## src/rtl/multiplication_dispatcher_pkg.sv

```systemverilog
// rtl/multiplication_dispatcher_pkg.sv - shared defaults and types for the multiplication dispatcher
package multiplication_dispatcher_pkg;

    localparam int DISPATCH_WIDTH   = 8;
    localparam int DISPATCH_DEPTH   = 4;
    localparam int DISPATCH_TIMEOUT = 64;

    typedef struct packed {
        logic [DISPATCH_WIDTH-1:0] multiplicand;
        logic [DISPATCH_WIDTH-1:0] multiplier;
    } operand_pair_t;

    typedef enum logic [1:0] {
        IDLE  = 2'd0,
        ISSUE = 2'd1,
        WAIT  = 2'd2,
        HOLD  = 2'd3
    } dispatch_state_t;

endpackage

```

## src/rtl/multiplication_dispatcher_if.sv

```systemverilog
// rtl/multiplication_dispatcher_if.sv - request and result streams of the multiplication dispatcher
interface multiplication_dispatcher_if
    import multiplication_dispatcher_pkg::*;
#(
    parameter int WIDTH = DISPATCH_WIDTH
);
    logic               req_valid_in;
    logic               req_ready_out;
    logic [WIDTH-1:0]   req_multiplicand_in;
    logic [WIDTH-1:0]   req_multiplier_in;
    logic               res_valid_out;
    logic               res_ready_in;
    logic [2*WIDTH-1:0] res_product_out;
    logic               res_overflow_out;
    logic               res_timeout_out;

    modport master (
        output req_valid_in, req_multiplicand_in, req_multiplier_in, res_ready_in,
        input  req_ready_out, res_valid_out, res_product_out, res_overflow_out, res_timeout_out
    );

    modport slave (
        input  req_valid_in, req_multiplicand_in, req_multiplier_in, res_ready_in,
        output req_ready_out, res_valid_out, res_product_out, res_overflow_out, res_timeout_out
    );
endinterface

```

## src/rtl/multiplication_dispatcher_operand_fifo.sv

```systemverilog
// rtl/multiplication_dispatcher_operand_fifo.sv - operand pair FIFO with occupancy count
module multiplication_dispatcher_operand_fifo #(
    parameter int DATA_W = 16,
    parameter int DEPTH  = 4
) (
    input  logic                       clock,
    input  logic                       reset_in,
    input  logic                       push,
    input  logic [DATA_W-1:0]          push_data,
    input  logic                       pop,
    output logic [DATA_W-1:0]          pop_data,
    output logic                       full,
    output logic                       empty,
    output logic [$clog2(DEPTH+1)-1:0] count
);
    localparam int PTR_W   = $clog2(DEPTH);
    localparam int COUNT_W = $clog2(DEPTH + 1);

    logic [DATA_W-1:0] mem [DEPTH];
    logic [PTR_W-1:0]  wr_ptr;
    logic [PTR_W-1:0]  rd_ptr;
    logic              do_push;
    logic              do_pop;

    assign full     = (count == COUNT_W'(DEPTH));
    assign empty    = (count == '0);
    assign do_push  = push && !full;
    assign do_pop   = pop && !empty;
    assign pop_data = mem[rd_ptr];

    // Pointers are exactly log2(DEPTH) wide, so they wrap without compare logic.
    always_ff @(posedge clock or posedge reset_in) begin
        if (reset_in) begin
            wr_ptr <= '0;
            rd_ptr <= '0;
            count  <= '0;
        end else begin
            if (do_push) wr_ptr <= wr_ptr + 1'b1;
            if (do_pop)  rd_ptr <= rd_ptr + 1'b1;
            case ({do_push, do_pop})
                2'b10:   count <= count + 1'b1;
                2'b01:   count <= count - 1'b1;
                default: count <= count;
            endcase
        end
    end

    always_ff @(posedge clock) begin
        if (do_push) mem[wr_ptr] <= push_data;
    end

endmodule

```

## src/rtl/multiplication_dispatcher.sv

```systemverilog
// rtl/multiplication_dispatcher.sv - queues operand pairs and drives a start/done multiplicator
module multiplication_dispatcher
    import multiplication_dispatcher_pkg::*;
#(
    parameter int WIDTH   = DISPATCH_WIDTH,
    parameter int DEPTH   = DISPATCH_DEPTH,
    parameter int TIMEOUT = DISPATCH_TIMEOUT
) (
    input  logic                       clock,
    input  logic                       reset_in,
    multiplication_dispatcher_if.slave stream,
    output logic [WIDTH-1:0]           multiplicand_out,
    output logic [WIDTH-1:0]           multiplier_out,
    output logic                       start_out,
    input  logic                       done_in,
    input  logic [2*WIDTH-1:0]         product_in,
    input  logic                       overflow_in,
    output logic [$clog2(DEPTH+1)-1:0] pending_count_out,
    output logic                       busy_out
);
    localparam int TIMER_W = $clog2(TIMEOUT);
    localparam logic [TIMER_W-1:0] TIMER_LAST = TIMER_W'(TIMEOUT - 1);

    dispatch_state_t    state;
    dispatch_state_t    next_state;
    logic               fifo_full;
    logic               fifo_empty;
    logic               fifo_push;
    logic               fifo_pop;
    logic [2*WIDTH-1:0] fifo_head;
    logic [TIMER_W-1:0] timer;
    logic               done_q;
    logic               done_edge;
    logic               slot_free;
    logic               capture_done;
    logic               capture_timeout;
    logic               res_valid;
    logic [2*WIDTH-1:0] res_product;
    logic               res_overflow;
    logic               res_timeout;

    // Ready is masked during reset so every output reads 0 while reset_in is high.
    assign stream.req_ready_out    = !reset_in && !fifo_full;
    assign fifo_push               = stream.req_valid_in && stream.req_ready_out;
    assign stream.res_valid_out    = res_valid;
    assign stream.res_product_out  = res_product;
    assign stream.res_overflow_out = res_overflow;
    assign stream.res_timeout_out  = res_timeout;

    assign done_edge = done_in && !done_q;
    assign slot_free = !res_valid || stream.res_ready_in;
    assign start_out = (state == ISSUE);
    assign busy_out  = (state != IDLE);

    multiplication_dispatcher_operand_fifo #(
        .DATA_W (2 * WIDTH),
        .DEPTH  (DEPTH)
    ) u_fifo (
        .clock     (clock),
        .reset_in  (reset_in),
        .push      (fifo_push),
        .push_data ({stream.req_multiplicand_in, stream.req_multiplier_in}),
        .pop       (fifo_pop),
        .pop_data  (fifo_head),
        .full      (fifo_full),
        .empty     (fifo_empty),
        .count     (pending_count_out)
    );

    always_comb begin
        next_state      = state;
        fifo_pop        = 1'b0;
        capture_done    = 1'b0;
        capture_timeout = 1'b0;
        case (state)
            IDLE: begin
                if (!fifo_empty) begin
                    if (slot_free) begin
                        fifo_pop   = 1'b1;
                        next_state = ISSUE;
                    end else begin
                        next_state = HOLD;
                    end
                end
            end
            ISSUE: next_state = WAIT;
            WAIT: begin
                // A done edge in the final timer cycle still counts as a completion.
                if (done_edge) begin
                    capture_done = 1'b1;
                    next_state   = IDLE;
                end else if (timer == TIMER_LAST) begin
                    capture_timeout = 1'b1;
                    next_state      = IDLE;
                end
            end
            HOLD: begin
                if (slot_free) begin
                    fifo_pop   = 1'b1;
                    next_state = ISSUE;
                end
            end
            default: next_state = IDLE;
        endcase
    end

    always_ff @(posedge clock or posedge reset_in) begin
        if (reset_in) begin
            state            <= IDLE;
            timer            <= '0;
            done_q           <= 1'b0;
            multiplicand_out <= '0;
            multiplier_out   <= '0;
            res_valid        <= 1'b0;
            res_product      <= '0;
            res_overflow     <= 1'b0;
            res_timeout      <= 1'b0;
        end else begin
            state  <= next_state;
            done_q <= done_in;
            if (state == ISSUE) begin
                timer <= '0;
            end else if (state == WAIT && timer != TIMER_LAST) begin
                timer <= timer + 1'b1;
            end
            if (fifo_pop) begin
                {multiplicand_out, multiplier_out} <= fifo_head;
            end
            // A fresh capture overrides a same-cycle consume of the previous result.
            if (capture_done) begin
                res_valid    <= 1'b1;
                res_product  <= product_in;
                res_overflow <= overflow_in;
                res_timeout  <= 1'b0;
            end else if (capture_timeout) begin
                res_valid    <= 1'b1;
                res_product  <= '0;
                res_overflow <= 1'b0;
                res_timeout  <= 1'b1;
            end else if (res_valid && stream.res_ready_in) begin
                res_valid <= 1'b0;
            end
        end
    end

endmodule

```

## src/flat_wrapper.sv

```systemverilog
// flat-port wrapper written by rule: the top's interface ports become plain ports
module multiplication_dispatcher_flat import multiplication_dispatcher_pkg::*;
#(
    parameter int WIDTH   = DISPATCH_WIDTH,
    parameter int DEPTH   = DISPATCH_DEPTH,
    parameter int TIMEOUT = DISPATCH_TIMEOUT
)
  (clock, reset_in, multiplicand_out, multiplier_out, start_out, done_in, product_in, overflow_in, pending_count_out, busy_out, stream_req_valid_in, stream_req_multiplicand_in, stream_req_multiplier_in, stream_res_ready_in, stream_req_ready_out, stream_res_valid_out, stream_res_product_out, stream_res_overflow_out, stream_res_timeout_out);
  multiplication_dispatcher_if #(.WIDTH(WIDTH)) stream_i ();
  input  logic clock;
  input  logic reset_in;
  output logic [WIDTH-1:0] multiplicand_out;
  output logic [WIDTH-1:0] multiplier_out;
  output logic start_out;
  input  logic done_in;
  input  logic [2*WIDTH-1:0] product_in;
  input  logic overflow_in;
  output logic [$clog2(DEPTH+1)-1:0] pending_count_out;
  output logic busy_out;
  input wire logic [$bits(stream_i.req_valid_in)-1:0] stream_req_valid_in;
  input wire logic [$bits(stream_i.req_multiplicand_in)-1:0] stream_req_multiplicand_in;
  input wire logic [$bits(stream_i.req_multiplier_in)-1:0] stream_req_multiplier_in;
  input wire logic [$bits(stream_i.res_ready_in)-1:0] stream_res_ready_in;
  output wire logic [$bits(stream_i.req_ready_out)-1:0] stream_req_ready_out;
  output wire logic [$bits(stream_i.res_valid_out)-1:0] stream_res_valid_out;
  output wire logic [$bits(stream_i.res_product_out)-1:0] stream_res_product_out;
  output wire logic [$bits(stream_i.res_overflow_out)-1:0] stream_res_overflow_out;
  output wire logic [$bits(stream_i.res_timeout_out)-1:0] stream_res_timeout_out;
  assign stream_i.req_valid_in = stream_req_valid_in;
  assign stream_i.req_multiplicand_in = stream_req_multiplicand_in;
  assign stream_i.req_multiplier_in = stream_req_multiplier_in;
  assign stream_i.res_ready_in = stream_res_ready_in;
  assign stream_req_ready_out = stream_i.req_ready_out;
  assign stream_res_valid_out = stream_i.res_valid_out;
  assign stream_res_product_out = stream_i.res_product_out;
  assign stream_res_overflow_out = stream_i.res_overflow_out;
  assign stream_res_timeout_out = stream_i.res_timeout_out;
  multiplication_dispatcher #(.WIDTH(WIDTH), .DEPTH(DEPTH), .TIMEOUT(TIMEOUT)) u_core (.clock(clock), .reset_in(reset_in), .stream(stream_i), .multiplicand_out(multiplicand_out), .multiplier_out(multiplier_out), .start_out(start_out), .done_in(done_in), .product_in(product_in), .overflow_in(overflow_in), .pending_count_out(pending_count_out), .busy_out(busy_out));
endmodule
```

## config.mk

```make
export PLATFORM = ihp-sg13g2
export DESIGN_NAME = multiplication_dispatcher_flat
export DESIGN_NICKNAME = d
export VERILOG_FILES = /design/src/rtl/multiplication_dispatcher_pkg.sv /design/src/rtl/multiplication_dispatcher_if.sv /design/src/rtl/multiplication_dispatcher_operand_fifo.sv /design/src/rtl/multiplication_dispatcher.sv /design/src/flat_wrapper.sv
export SDC_FILE = /design/constraint.sdc
export NUM_CORES = 1
export LEC_CHECK = 0
export BUFFER_PORTS_ARGS = -buffer_cell sg13g2_buf_2
export CORE_UTILIZATION = 40
export CTS_CLUSTER_SIZE = 8
export DETAILED_ROUTE_END_ITERATION = 6
export GPL_ROUTABILITY_DRIVEN = 0
export GPL_TIMING_DRIVEN = 1
export PLACE_DENSITY = 0.6
export SETUP_SLACK_MARGIN = 0.02
export SLEW_MARGIN = 5
export SYNTH_ARGS = -nofsm -noshare
export SYNTH_HDL_FRONTEND = slang
export SYNTH_HIERARCHICAL = 1
export SYNTH_SLANG_ARGS = --single-unit
```

## constraint.sdc

```tcl
create_clock -name clock -period 2.9 [get_ports clock]
set_input_delay 0.58 -clock clock [delete_from_list [all_inputs] [get_ports clock]]
set_output_delay 0.58 -clock clock [all_outputs]
set_load 0.02 [all_outputs]
```

## ihp-sg13g2_excerpts/config.mk

```make
# From ihp-sg13g2/config.mk (excerpt)
# The design's config.mk overrides what is set with ?=.
export DONT_USE_CELLS += \
sg13g2_lgcp_1 \
sg13g2_sighold \
sg13g2_slgcp_1 \
sg13g2_dfrbp_2
export MIN_ROUTING_LAYER    ?= Metal2
export MAX_ROUTING_LAYER    ?= Metal5
```

## ihp-sg13g2_excerpts/tech.lef

```lef
# From ihp-sg13g2/lef/sg13g2_tech.lef (excerpt)
LAYER Metal1
  TYPE ROUTING ;
  DIRECTION HORIZONTAL ;
  PITCH 0.42 ;
  WIDTH 0.16 ;
END Metal1
LAYER Metal2
  TYPE ROUTING ;
  DIRECTION VERTICAL ;
  PITCH 0.48 ;
  WIDTH 0.20 ;
END Metal2
LAYER Metal3
  TYPE ROUTING ;
  DIRECTION HORIZONTAL ;
  PITCH 0.42 ;
  WIDTH 0.20 ;
END Metal3
LAYER Metal4
  TYPE ROUTING ;
  DIRECTION VERTICAL ;
  PITCH 0.48 ;
  WIDTH 0.20 ;
END Metal4
LAYER Metal5
  TYPE ROUTING ;
  DIRECTION HORIZONTAL ;
  PITCH 0.42 ;
  WIDTH 0.20 ;
END Metal5
# From ihp-sg13g2/lef/sg13g2_stdcell.lef (excerpt)
SITE CoreSite
  CLASS CORE ;
  SIZE 0.48 BY 3.78 ;
END CoreSite
```

## ihp-sg13g2_excerpts/setRC.tcl

```tcl
# From ihp-sg13g2/setRC.tcl (excerpt)
# kohm/um and pF/um, for estimates until the routed wires are extracted.
set_layer_rc -layer Metal2 -resistance 2.53519E-03 -capacitance 1.69121E-04
set_layer_rc -layer Metal3 -resistance 1.54329E-03 -capacitance 1.82832E-04
set_layer_rc -layer Metal4 -resistance 6.31424E-04 -capacitance 1.66454E-04
set_layer_rc -layer Metal5 -resistance 6.84051E-04 -capacitance 8.57431E-05
set_wire_rc -signal -resistance 2.07259E-03 -capacitance 1.73072E-04
set_wire_rc -clock -resistance 2.48603E-03 -capacitance 1.44812E-04
```

## ihp-sg13g2_excerpts/cells.lib

```liberty
/* Parts of the Liberty data used for synthesis and timing (excerpt, values as in the source). It
   holds, for a selection of cell families, the type with the most total area after synthesis. Some
   cells of the worst setup path after layout are included. Some of that path's arcs have their
   delay table, in full. The other tables are samples, cut to their first index points. Other cells,
   attributes and tables are omitted. */
/* ihp-sg13g2/lib/sg13g2_stdcell_typ_1p20V_25C.lib */
library (sg13g2_stdcell_typ_1p20V_25C) {
  delay_model : table_lookup;
  capacitive_load_unit (1,pf);
  leakage_power_unit : "1pW";
  time_unit : "1ns";
  voltage_unit : "1V";
  nom_temperature : 25;
  nom_voltage : 1.2;
  operating_conditions (sg13g2_stdcell_typ_1p20V_25C) {
    process : 1;
    temperature : 25;
    voltage : 1.2;
  }
  power_lut_template (POWER_7x7ds1) {
    variable_1 : input_transition_time;
    variable_2 : total_output_net_capacitance;
  }
  lu_table_template (TIMING_DELAY_7x7ds1) {
    variable_1 : input_net_transition;
    variable_2 : total_output_net_capacitance;
  }
  power_lut_template (passive_POWER_7x1ds1) {
    variable_1 : input_transition_time;
  }
  cell (sg13g2_buf_8) {
    area : 23.5872;
    cell_leakage_power : 692.69;
    pin (X) {
      direction : "output";
      function : "A";
    }
    pin (A) {
      direction : "input";
      capacitance : 0.00856578;
    }
  }
  cell (sg13g2_dfrbpq_1) {
    area : 48.9888;
    cell_leakage_power : 510.516;
    pin (Q) {
      direction : "output";
      function : "IQ";
    }
    pin (CLK) {
      direction : "input";
      capacitance : 0.00276968;
      internal_power () {
        rise_power (passive_POWER_7x1ds1) {
          index_1 ("0.0186, 0.0966");
          values ( \
            "0.0110468, 0.0106605" \
          );
        }
      }
    }
    pin (D) {
      direction : "input";
      capacitance : 0.00141962;
    }
    pin (RESET_B) {
      direction : "input";
      capacitance : 0.00508666;
    }
    ff (IQ,IQN) {
      clear : "RESET_B'";
      clocked_on : "CLK";
      next_state : "D";
    }
  }
  cell (sg13g2_mux2_1) {
    area : 18.144;
    cell_leakage_power : 246.339;
    pin (X) {
      direction : "output";
      function : "(!S*A0)+(S*A1)";
      internal_power () {
        related_pin : "S";
        rise_power (POWER_7x7ds1) {
          index_1 ("0.0186, 0.0966");
          index_2 ("0.001, 0.0234");
          values ( \
            "0.00907677, 0.00945737", \
            "0.00898543, 0.00934673" \
          );
        }
      }
    }
    pin (A0) {
      direction : "input";
      capacitance : 0.00278055;
    }
    pin (A1) {
      direction : "input";
      capacitance : 0.00288461;
    }
    pin (S) {
      direction : "input";
      capacitance : 0.00505031;
    }
  }
  cell (sg13g2_nand2b_2) {
    area : 14.5152;
    pin (Y) {
      direction : "output";
      function : "!(!A_N*B)";
      timing () {
        related_pin : "B";
        timing_sense : negative_unate;
        timing_type : combinational;
        cell_fall (TIMING_DELAY_7x7ds1) {
          index_1 ("0.0186, 0.0966, 0.174, 0.3294, 0.6408, 1.263, 2.5074");
          index_2 ("0.001, 0.0468, 0.078, 0.1296, 0.216, 0.36, 0.6");
          values ( \
            "0.0274965, 0.129096, 0.195818, 0.305778, 0.489816, 0.795967, 1.30659", \
            "0.0485484, 0.170376, 0.237851, 0.348011, 0.532262, 0.838785, 1.34963", \
            "0.0602434, 0.206255, 0.277839, 0.389677, 0.573805, 0.880281, 1.39175", \
            "0.0761152, 0.262702, 0.346226, 0.467526, 0.655995, 0.963397, 1.47363", \
            "0.099079, 0.347005, 0.453088, 0.598841, 0.810331, 1.13004, 1.64208", \
            "0.131598, 0.468002, 0.607383, 0.796731, 1.05601, 1.42521, 1.97253", \
            "0.178514, 0.631787, 0.824381, 1.07649, 1.41881, 1.88333, 2.53376" \
          );
        }
      }
    }
    pin (A_N) {
      direction : "input";
      capacitance : 0.00219968;
    }
    pin (B) {
      direction : "input";
      capacitance : 0.00561566;
    }
  }
  cell (sg13g2_nand3_1) {
    area : 9.072;
    cell_leakage_power : 87.1848;
    pin (Y) {
      direction : "output";
      function : "!(A*B*C)";
    }
    pin (A) {
      direction : "input";
      capacitance : 0.00287977;
    }
    pin (B) {
      direction : "input";
      capacitance : 0.00300949;
    }
    pin (C) {
      direction : "input";
      capacitance : 0.00297917;
    }
  }
  cell (sg13g2_nor2_1) {
    area : 7.2576;
    pin (Y) {
      direction : "output";
      function : "!(A+B)";
      timing () {
        related_pin : "B";
        timing_sense : negative_unate;
        timing_type : combinational;
        cell_fall (TIMING_DELAY_7x7ds1) {
          index_1 ("0.0186, 0.0966, 0.174, 0.3294, 0.6408, 1.263, 2.5074");
          index_2 ("0.001, 0.0234, 0.039, 0.0648, 0.108, 0.18, 0.3");
          values ( \
            "0.0219387, 0.0737406, 0.108211, 0.165142, 0.260506, 0.419373, 0.68405", \
            "0.0431965, 0.119781, 0.157191, 0.215366, 0.310773, 0.469518, 0.734276", \
            "0.0545436, 0.154157, 0.198188, 0.261703, 0.359724, 0.518755, 0.783124", \
            "0.0688692, 0.205559, 0.262306, 0.339533, 0.449556, 0.615191, 0.880689", \
            "0.0873237, 0.280785, 0.358076, 0.459941, 0.597672, 0.790102, 1.0737", \
            "0.10902, 0.384406, 0.495475, 0.63532, 0.822689, 1.06863, 1.40788", \
            "0.131103, 0.515321, 0.67762, 0.882984, 1.14255, 1.48329, 1.92656" \
          );
        }
      }
    }
    pin (A) {
      direction : "input";
      capacitance : 0.00304068;
    }
    pin (B) {
      direction : "input";
      capacitance : 0.00291906;
    }
  }
  cell (sg13g2_o21ai_1) {
    area : 9.072;
    cell_leakage_power : 126.64;
    pin (Y) {
      direction : "output";
      function : "!((A1+A2)*B1)";
    }
    pin (A1) {
      direction : "input";
      capacitance : 0.00337155;
    }
    pin (A2) {
      direction : "input";
      capacitance : 0.0033406;
    }
    pin (B1) {
      direction : "input";
      capacitance : 0.00320963;
    }
  }
}
```

### The excerpt's cells in the synthesized netlist

Instances and area
* dfrbpq_1: count 115, area of all instances 5633.7 µm²
* mux2_1: count 69, area of all instances 1251.9 µm²
* o21ai_1: count 39, area of all instances 353.8 µm²
* buf_8: count 9, area of all instances 212.3 µm²
* nand3_1: count 21, area of all instances 190.5 µm²
* nor2_1: count 7, area of all instances 50.8 µm²
* nand2b_2: count 1, area of all instances 14.5 µm²
* other types (26): count 122, area of all instances 1843.3 µm²
* all cells: count 383, area of all instances 9550.9 µm²

### Worst setup path after layout, arc by arc

Loads are pin plus wire capacitance. Wire resistance can move a delay away from a plain table lookup.

* path kind: register to register
* launch clock arrival: 0.3629 ns

Arcs
* dfrbpq_1: arc CLK -> Q, edges rise -> rise, input wire delay 0.0000 ns, input transition 0.0244 ns, output load 0.0394 pF, arc delay 0.2685 ns, output arrival 0.6314 ns
* nand2b_2: arc B -> Y, edges rise -> fall, input wire delay 0.0008 ns, input transition 0.1650 ns, output load 0.0113 pF, arc delay 0.0910 ns, output arrival 0.7231 ns
* nor2_1: arc B -> Y, edges fall -> rise, input wire delay 0.0001 ns, input transition 0.0671 ns, output load 0.0229 pF, arc delay 0.1864 ns, output arrival 0.9096 ns
* nor2_1: arc B -> Y, edges rise -> fall, input wire delay 0.0002 ns, input transition 0.2027 ns, output load 0.0063 pF, arc delay 0.0822 ns, output arrival 0.9920 ns
* and2_1: arc B -> X, edges fall -> fall, input wire delay 0.0000 ns, input transition 0.0571 ns, output load 0.0253 pF, arc delay 0.1404 ns, output arrival 1.1325 ns
* nand2_1: arc B -> Y, edges fall -> rise, input wire delay 0.0003 ns, input transition 0.0851 ns, output load 0.0144 pF, arc delay 0.0956 ns, output arrival 1.2284 ns
* or3_1: arc C -> X, edges rise -> rise, input wire delay 0.0001 ns, input transition 0.0795 ns, output load 0.0524 pF, arc delay 0.2311 ns, output arrival 1.4596 ns
* buf_1: arc A -> X, edges rise -> rise, input wire delay 0.0012 ns, input transition 0.2169 ns, output load 0.0574 pF, arc delay 0.2738 ns, output arrival 1.7345 ns
* mux2_1: arc S -> X, edges rise -> fall, input wire delay 0.0011 ns, input transition 0.2383 ns, output load 0.0029 pF, arc delay 0.2114 ns, output arrival 1.9470 ns

* data arrival time: 1.9470 ns
* data required time: 3.1414 ns
* setup slack: 1.1944 ns

==> out/results.tsv <==
metric	value	unit
outcome	finished, violations left	
violations	fanout limit	
core_area	23300	µm²
synth_compound_area_frac	0.0575	
p_per_area	622	nW/µm²
antenna_found_initial	0	
slowest_stage	dfrbpq_1	
initialDrtViolationCount	247	
crit_chain	nand2b_2, nor2_1, nor2_1, and2_1, nand2_1, or3_1, buf_1, mux2_1	
max_cap_viol_count	0	
post-cts-setup-buffers	0	
relSlewSlack	0.849	
dp_hpwl	12100	µm
rsz0062_at_grt	false	
cp_max_fo	8	
grt.metal2_usage	0.150	
slew_violations	0	
nNetsFinal	621	
n_fill_cell	1258	
drv_fanout	1	
htreeDepth	5	
via_per_inst	5.87	
cts-resized-gates	0	
critPathArrivalTime	1950	ps
dieArea	35900	µm²
clkSinkCount	115	
totalWireLength	16700	µm
yosys_most_used_dff	dfrbpq_1	
grt_pass1_wl	26100	µm
design_area	12100	µm²
clock.fmax	0.586	GHz
holdWs	299	ps
rows	40	
via_count	3484	
hold_class	reg2reg	
io_pins	79	
synth-seq-cells	115	
slowest_delay	270	ps
grt_max_degree	17	
post-route-min-period	1710	ps
synth_cell_type_count	33	
detail_route.wl_per_cell	28.1	µm
cts_tree	built	
fin_util	0.520	
fp.dieW	190	µm
yosys.area_share.simple	0.0748	
fin_cells	594	
path_buf_inv	1	
worst_path_most_repeated_cell	nor2_1	
area_growth	26.7	%
leakage	792	nW
antenna_cells	0	
post-place-ws	979	ps
final_hold_viol_count	0	
drc	0	
yosys.area_share.xor_xnor	0.00608	
syn_area	9550	µm²
fin_crit_sh	0.588	
start_util	0.410	
gr-usage-all-layers	0.0640	
syn_area_per_cell	24.9	µm²
cp-start-kind	flop	
overflow	0	
crit_required	3140	ps
placed_area	10500	µm²
netlist_instances	383	
grt-busiest-layer	Metal2	
crit_path_end_kind	flop	
cts_buffers	49	
grtUsagemetal3	0.110	
crit_type	reg2reg	
path_delay_family	simple AND/OR/NAND/NOR gates	
clock_latency	360	ps
die_h	190	µm
clock_path_buffers	3	
synth_comb_area_leader	multiplexers	
worst-slew-pin-transition	379	ps
fin_ws	1190	ps
power	7.53	mW
setup_viol	0	
drtAntennaViolNets	0	
dp.cells	532	
path_clk_slew	20	ps
drive_gt1_frac	0.244	
grt_pass1_vias	3780	
irDropWorstVdd	7070	µV
ys_seq_area_frac	0.590	
final.setup.tns	0	ps
synthMuxAreaShare	0.220	
firstDrtPassIters	4	
cts_hold_buffers	0	
nWellTaps	0	
use_metal4	0	
yosys_warnings	5	
port_buffers	78	
clock_skew	8.12	ps
cts_root_buf	buf_8	
-- state kept, by name, summed over array words and instances, names as in the netlist, 2 cells and up --
register                       count
u_core/multiplier_out              8
u_core/timer                       6
u_core/u_fifo/wr_ptr               2
u_core/state                       2
u_core/multiplicand_out            8
u_core/u_fifo/mem                 64
u_core/u_fifo/rd_ptr               2
u_core/stream.res_product_out     16
u_core/u_fifo/count                3
-- cells by family (layout without fill, tap and decap cells) --
| kind of cell | Yosys count | count (layout) |
|---|---|---|
| flip-flops | 115 | 115 |
| XOR/XNOR | 4 | 4 |
| AO/OA/AOI/OAI | 57 | 57 |
| buffers and inverters | 35 | 183 |
| multiplexers | 97 | 97 |
| other | 1 | 64 |
| AND/OR/NAND/NOR | 74 | 74 |
-- metal layers --
metal / part of all wire / up-vias / wire length (µm)
Metal5: 0 / - / 0
Metal4: 0.0096 / 0 / 160
Metal3: 0.47 / 40 / 7920
Metal2: 0.52 / 1590 / 8610
Metal1: - / 1854 / -
-- tightest hold or removal path, delay by kind of cell (launching register included) --
| kind | cells | cell delay, ps |
|---|---|---|
| DFF | 1 | 170 |
| AOI/OAI and AO/OA | 2 | 90 |
-- synth_stat cells (3+ instances only) --
cell        n  share of area
dfrbpq_1  115           0.59
mux2_1     69           0.13
o21ai_1    39          0.037
nand3_1    21          0.020
mux4_1     16          0.064
mux2_2     12          0.025
a21oi_1     9         0.0085
buf_1       9         0.0068
buf_8       9          0.022
inv_1       8         0.0046
nand2b_1    7         0.0066
nor2_1      7         0.0053
nor2b_1     7         0.0066
nor3_1      7         0.0066
nand2_1     6         0.0046
buf_2       5         0.0047
xnor2_1     4         0.0061
a21o_1      3         0.0040
a221oi_1    3         0.0046
a22oi_1     3         0.0034
nor3_2      3         0.0051
or3_1       3         0.0040
-- final timing paths --
kind                                                         startpoint                                            to  slack (ps)  depth (start not counted)
setup / recovery                     u_core/u_fifo/count[2]$_DFFE_PP0P_             u_core/u_fifo/mem[3][6]$_DFFE_PP_        1190                          8
hold / removal             u_core/stream.res_product_out[6]$_DFFE_PP0P_  u_core/stream.res_product_out[6]$_DFFE_PP0P_         300                          2
setup reg to reg                     u_core/u_fifo/count[2]$_DFFE_PP0P_             u_core/u_fifo/mem[3][6]$_DFFE_PP_        1190                          8
hold reg to reg            u_core/stream.res_product_out[6]$_DFFE_PP0P_  u_core/stream.res_product_out[6]$_DFFE_PP0P_         300                          2
max in group asynchronous                                      reset_in          u_core/multiplier_out[7]$_DFFE_PP0P_        1840                          4
min in group asynchronous                                      reset_in          u_core/multiplier_out[3]$_DFFE_PP0P_         500                          2
-- layout make-up --
class                      count  area, µm²  share of cell area
sequential                   115       5630               0.465
tie                           64        464              0.0384
clock buffer                  49       1500               0.124
timing repair buffer         113        963              0.0796
multi-input combinational    232       3420               0.283
clock inverter                13       70.8             0.00585
inverter                       8       43.5             0.00360
-- cells in the final DEF, fill, tap and decap left out --
master / n
nand2_1: 6
dfrbpq_1: 115
nor3_2: 3
inv_1: 21
and2_1: 2
buf_2: 79
or3_1: 3
mux2_1: 69
mux2_2: 12
xnor2_1: 4
nand3_1: 21
nand2b_2: 1
a221oi_1: 3
buf_8: 33
nand2b_1: 7
a22oi_1: 3
nand4_1: 2
nor3_1: 7
buf_1: 34
nor2b_2: 1
nor2b_1: 7
nand3b_1: 2
a21oi_1: 9
buf_16: 16
tiehi: 64
mux4_1: 16
nor2_1: 7
and4_1: 2
a21o_1: 3
o21ai_1: 39
and3_1: 1
or2_1: 2
-- where the power goes --
part | internal [mW] | switching, mW
Combinational | 0.986 | 0.750
Clock | 1.64 | 0.643
Sequential | 3.21 | 0.296
Note: power is estimated with default switching activity, not from simulation.
